--- src/rtl/pipe_pkg.sv ---
// Shared constants and sizing helpers for the elastic pipeline register.
package pipe_pkg;

   localparam int unsigned DEFAULT_WIDTH = 16;
   localparam logic [DEFAULT_WIDTH-1:0] DEFAULT_RST_VAL = '0;

   // Counter width able to hold 0..DEPTH*(1+SKID) entries.
   function automatic int unsigned occ_width(input int unsigned depth, input int unsigned skid);
      return $clog2(depth * (1 + skid) + 1);
   endfunction

endpackage

--- src/rtl/pipe_elastic_slot.sv ---
// One elastic stage: main slot plus optional skid slot, valid/ready on both sides.
module pipe_elastic_slot
   import pipe_pkg::*;
#(
   parameter int unsigned      WIDTH   = DEFAULT_WIDTH,
   parameter int unsigned      SKID    = 1,
   parameter logic [WIDTH-1:0] RST_VAL = '0
) (
   input  logic             clk,
   input  logic             rst,
   input  logic             flush,
   input  logic             in_valid,
   output logic             in_ready,
   input  logic [WIDTH-1:0] in_data,
   output logic             out_valid,
   input  logic             out_ready,
   output logic [WIDTH-1:0] out_data
);

   logic             m_valid;
   logic [WIDTH-1:0] m_data;
   logic             accept;
   logic             drain;

   assign out_valid = m_valid;
   assign out_data  = m_data;
   assign accept    = in_valid & in_ready;
   assign drain     = m_valid & out_ready;

   if (SKID != 0) begin : g_skid
      logic             s_valid;
      logic [WIDTH-1:0] s_data;

      // Ready depends only on the skid register, breaking the ready path.
      assign in_ready = ~s_valid;

      always_ff @(posedge clk or posedge rst) begin
         if (rst) begin
            m_valid <= 1'b0;
            s_valid <= 1'b0;
            m_data  <= RST_VAL;
            s_data  <= RST_VAL;
         end else if (flush) begin
            m_valid <= 1'b0;
            s_valid <= 1'b0;
            m_data  <= RST_VAL;
            s_data  <= RST_VAL;
         end else if (drain) begin
            if (s_valid) begin
               m_data  <= s_data;
               s_valid <= 1'b0;
            end else if (accept) begin
               m_data <= in_data;
            end else begin
               m_valid <= 1'b0;
            end
         end else if (accept) begin
            if (m_valid) begin
               s_valid <= 1'b1;
               s_data  <= in_data;
            end else begin
               m_valid <= 1'b1;
               m_data  <= in_data;
            end
         end
      end
   end else begin : g_noskid
      assign in_ready = ~m_valid | out_ready;

      always_ff @(posedge clk or posedge rst) begin
         if (rst) begin
            m_valid <= 1'b0;
            m_data  <= RST_VAL;
         end else if (flush) begin
            m_valid <= 1'b0;
            m_data  <= RST_VAL;
         end else if (accept) begin
            m_valid <= 1'b1;
            m_data  <= in_data;
         end else if (drain) begin
            m_valid <= 1'b0;
         end
      end
   end

endmodule

--- src/rtl/pipe_elastic_reg.sv ---
// Chain of DEPTH elastic stages with a running occupancy count.
module pipe_elastic_reg
   import pipe_pkg::*;
#(
   parameter int unsigned      WIDTH   = DEFAULT_WIDTH,
   parameter int unsigned      DEPTH   = 1,
   parameter int unsigned      SKID    = 1,
   parameter logic [WIDTH-1:0] RST_VAL = '0
) (
   input  logic                                clk,
   input  logic                                rst,
   input  logic                                flush,
   input  logic                                in_valid,
   output logic                                in_ready,
   input  logic [WIDTH-1:0]                    in_data,
   output logic                                out_valid,
   input  logic                                out_ready,
   output logic [WIDTH-1:0]                    out_data,
   output logic [occ_width(DEPTH, SKID)-1:0]   occupancy
);

   localparam int unsigned OCC_W = occ_width(DEPTH, SKID);

   logic [DEPTH:0]            v;
   logic [DEPTH:0]            r;
   logic [DEPTH:0][WIDTH-1:0] d;
   logic                      push;
   logic                      pop;

   assign v[0]      = in_valid;
   assign d[0]      = in_data;
   assign in_ready  = r[0];
   assign out_valid = v[DEPTH];
   assign out_data  = d[DEPTH];
   assign r[DEPTH]  = out_ready;

   for (genvar k = 0; k < DEPTH; k++) begin : g_stage
      pipe_elastic_slot #(
         .WIDTH   (WIDTH),
         .SKID    (SKID),
         .RST_VAL (RST_VAL)
      ) u_slot (
         .clk       (clk),
         .rst       (rst),
         .flush     (flush),
         .in_valid  (v[k]),
         .in_ready  (r[k]),
         .in_data   (d[k]),
         .out_valid (v[k+1]),
         .out_ready (r[k+1]),
         .out_data  (d[k+1])
      );
   end

   assign push = in_valid & r[0];
   assign pop  = v[DEPTH] & out_ready;

   // Entry count; a simultaneous push and pop leaves it unchanged.
   always_ff @(posedge clk or posedge rst) begin
      if (rst) begin
         occupancy <= '0;
      end else if (flush) begin
         occupancy <= '0;
      end else if (push && !pop) begin
         occupancy <= occupancy + OCC_W'(1);
      end else if (pop && !push) begin
         occupancy <= occupancy - OCC_W'(1);
      end
   end

endmodule

--- config.mk ---
export PLATFORM = asap7
export DESIGN_NAME = pipe_elastic_reg
export DESIGN_NICKNAME = d
export VERILOG_FILES = /design/src/rtl/pipe_pkg.sv /design/src/rtl/pipe_elastic_slot.sv /design/src/rtl/pipe_elastic_reg.sv
export SDC_FILE = /design/constraint.sdc
export NUM_CORES = 1
export LEC_CHECK = 0
export BUFFER_PORTS_ARGS = -buffer_cell BUFx2_ASAP7_75t_R
export CAP_MARGIN = 30
export CORE_MARGIN = 1.2
export CORE_UTILIZATION = 55
export CORNER = BC
export CTS_CLUSTER_DIAMETER = 10
export DETAILED_ROUTE_END_ITERATION = 10
export PLACE_DENSITY = 0.8
export SLEW_MARGIN = 20
export SYNTH_ARGS = -nofsm -noshare
export SYNTH_HDL_FRONTEND = slang
export SYNTH_HIERARCHICAL = 1
export SYNTH_MINIMUM_KEEP_SIZE = 0
export SYNTH_SLANG_ARGS = --single-unit
--- constraint.sdc ---
# times in ps, capacitances in fF
create_clock -name clk -period 219 [get_ports clk]
set_input_delay 21.9 -clock clk [delete_from_list [all_inputs] [get_ports clk]]
set_output_delay 21.9 -clock clk [all_outputs]
set_load 2 [all_outputs]
==> metrics.md <==
| Metric | Value |
|---|---|
| Outcome | `complete, no violations` |
| Placed cell count | `323` |
| Final setup viols | `0` |
| Drt pass-1 iters | `3` |
| Clock slew at reported path FFs | `25 ps` |
| Count of state elements after synthesis | `36` |
| Via density | `6.46` |
| Number of port buffers | `40` |
| Maximum vdd ir drop | `4010 uV` |
| RR Startpoint | `g_stage[0].u_slot/out_valid$_DFFE_PP0P_` |
| Total Routing Usage GR | `0.0777` |
| Data required, critical path | `245 ps` |
| Num CTS Buffers | `5` |
| Synthesized cell area | `29.1 um^2` |
| R2R depth | `5` |
| Critical setup path kind | `flop to flop` |
| Area growth syn-to-layout | `21.9%` |
| Max cap viols | `0` |
| Final clock skew | `2.69 ps` |
| Min-delay worst type | `input port to flop` |
| Hold_ws | `1.32 ps` |
| Tightest Pin Transition | `82.5 ps` |
| Critical Path Start Type | `flop` |
| Final Critical Period | `185 ps` |
| DRC | `0` |
| Worst path arrival time | `211 ps` |
| Worst skew pair latency | `39 ps` |
| Total negative slack | `0 ps` |
| Combinational share of power | `0.242` |
| Vias | `2157` |
| Hold Crit Depth | `4` |
| DRT iter0 DRCs | `18` |
| Core area | `50.4 um^2` |
| RSZ-0062 raised after global routing | `no` |
| FF-to-FF End | `g_stage[0].u_slot/g_skid.s_data[13]$_DFFE_PP0P_` |
| GRT overflow | `0` |
| Crit path capture | `g_stage[0].u_slot/g_skid.s_data[13]$_DFFE_PP0P_` |
| Power Density | `15300 nW/um^2` |
| # rows | `26` |
| Vias in the first global route | `1987` |
| Internal Pwr Total | `0.000361 W` |
| Synth unique cells | `27` |
| Initial core utilization | `0.576` |
| Reg2reg setup slack | `34 ps` |
| CP Max Fanout | `18` |
| Total power | `0.000543 W` |
| Diode count | `0` |
| Non-Filler Instances | `334` |
| Antenna-violating nets left | `0` |
| Part of the power in registers | `0.391` |
| CTS H-Tree Depth | `2` |
| Dpl hpwl | `410 um` |
| Leak Pwr | `15.1 nW` |
| Final-stage net count | `302` |
| Period utilisation layout | `0.843` |
| WL per Instance | `1.67 um` |
| Worst Setup End Kind | `flop` |
| Sw power | `0.000183 W` |
| Num ports | `41` |
| Max Clock Freq | `5410 MHz` |
| Warning count from the yosys run | `33` |
| Layout cell share with drive strength beyond 1 | `0.312` |
| Post-Synthesis Cells | `203` |
| Critical Path Start | `g_stage[0].u_slot/out_valid$_DFFE_PP0P_` |
| Pin count of the biggest net entering global routing | `35` |
| Clock tree from TritonCTS | `built` |
| Drt total wl | `559 um` |
| Avg Cell Area, Syn | `0.143 um^2` |
| Slew Limit Fails | `0` |
| Root Buffer | `BUFx2` |
| Global-route wire length before repair | `902 um` |
| Chip height | `9.67 um` |
| Seq/Total Area, Yosys | `0.470` |
| Die width | `9.67 um` |
| Final count of hold timing violations | `0` |
| Clock Path Buffers | `2` |
| Clock power share | `0.367` |
| Clk sinks | `36` |
| Max-slew headroom | `0.742` |
| Routability cong. | `0.566` |
| Sw frac | `0.336` |
| Die footprint | `93.5 um^2` |
logic make-up (layout without fill, tap and decap cells):
logic type / count (synthesis) / in the layout / synth area share
flip-flops: 36 / 36 / 0.470
AND/OR/NAND/NOR: 49 / 49 / 0.162
AO/OA/AOI/OAI: 61 / 61 / 0.249
other: 2 / 36 / 0.00301
buffers and inverters: 55 / 100 / 0.116
worst min-delay path by stage:
stage	from	slack, ps	to
floorplan	rst	9	occupancy[0]$_DFFE_PP0P_
global placement	rst	23	occupancy[0]$_DFFE_PP0P_
detailed placement	rst	26	occupancy[1]$_DFFE_PP0P_
CTS	in_data[1]	1	g_stage[0].u_slot/g_skid.s_data[1]$_DFFE_PP0P_
global route	in_data[2]	0.5	g_stage[0].u_slot/g_skid.s_data[2]$_DFFE_PP0P_
finish	in_data[11]	1	g_stage[0].u_slot/g_skid.s_data[11]$_DFFE_PP0P_
cell usage in the layout (no fill, tap or decap), types with 3 or more instances in the layout:
cell type    count
TIEHIx1         36
DFFASRHQNx1     36
INVx2            3
INVx1           38
OAI21x1         18
NAND2x1          3
BUFx2           48
OAI22x1         16
OR4x1           16
OR3x1           18
AO21x1           3
BUFx3            7
OA21x2          19
NOR2x1           3
synthesized netlist by cell type:
master | number | share of area
AND2x4 | 1 | 0.0050
BUFx3 | 3 | 0.0090
INVx2 | 3 | 0.0060
OAI21x1 | 18 | 0.072
NAND2x1 | 3 | 0.0090
AND3x1 | 2 | 0.0060
AND2x2 | 1 | 0.0030
OA211x2 | 2 | 0.0080
TIEHIx1 | 2 | 0.0030
BUFx6f | 4 | 0.020
DFFASRHQNx1 | 36 | 0.47
NOR2x1 | 3 | 0.0090
AO21x1 | 3 | 0.0090
BUFx2 | 6 | 0.015
OR4x1 | 16 | 0.056
OAI22x1 | 16 | 0.080
AOI21x1 | 2 | 0.0080
OR3x1 | 18 | 0.054
AND4x1 | 1 | 0.0035
OR4x2 | 1 | 0.0040
AND3x2 | 1 | 0.0035
INVx1 | 38 | 0.057
BUFx12f | 1 | 0.0090
AND5x1 | 1 | 0.0040
AND4x2 | 1 | 0.0040
OA21x2 | 19 | 0.067
AOI22x1 | 1 | 0.0050
final cells by class:
type                            count  area, um^2
Tap cell                           52        1.52
Clock buffer                        8        1.01
Sequential cell                    36        13.6
Multi-Input combinational cell    110        11.9
Timing Repair Buffer               51        3.89
Fill cell                         292        15.0
Inverter                           41        1.84
Tie cell                           36        1.57
repair_timing:
action / CTS / global route
endpoints found under the setup margin: 0 / 0
hold buffers: 3 / 0
setup buffers: 0 / 0
hold endpoints to repair: 3 / 0
resized for setup: 0 / 0
stage by stage:
step | instance area (um^2) | utilization | worst slack [ps]
floorplan | 30.5 | - | 29.6
global placement | 34.2 | 0.678 | 43.6
detailed placement | 34.2 | 0.678 | 42.2
global route | 35.4 | 0.702 | 30.8
CTS | 35.4 | 0.702 | 38.0
finish | 35.4 | 0.702 | 34.3
sequential cells by signal (all words and copies together), names as in the netlist:
register / flops
g_stage.u_slot/g_skid.s_data: 16
g_stage.u_slot/out_data: 16
occupancy: 2
g_stage.u_slot/g_skid.s_valid: 1
g_stage.u_slot/out_valid: 1
power groups by stage:
stage	logic [W]	clock network (W)	registers, W
finish	0.000132	0.000199	0.000212
floorplan	0.000104	0	0.000216
detailed placement	0.000130	0	0.000218
global placement	0.000129	0	0.000217
CTS	0.000132	0.000198	0.000212
global route	0.000139	0.000204	0.000214
worst max-delay path, cell delays in order (launching register included):
cell         delay (ps)
DFFASRHQNx1          54
BUFx3                29
NOR2x1               15
AOI21x1              32
OR3x1                30
OAI21x1               6
per-layer routing:
metal / track usage / wire length, um / up-vias
M7: 0 / 0 / -
M6: 0 / 0 / 0
M5: 0.0319 / 29 / 0
M4: 0.0270 / 69 / 34
M3: 0.148 / 268 / 154
M2: 0.173 / 191 / 1156
M1: - / - / 813
Power figures use the tool's default switching activity.
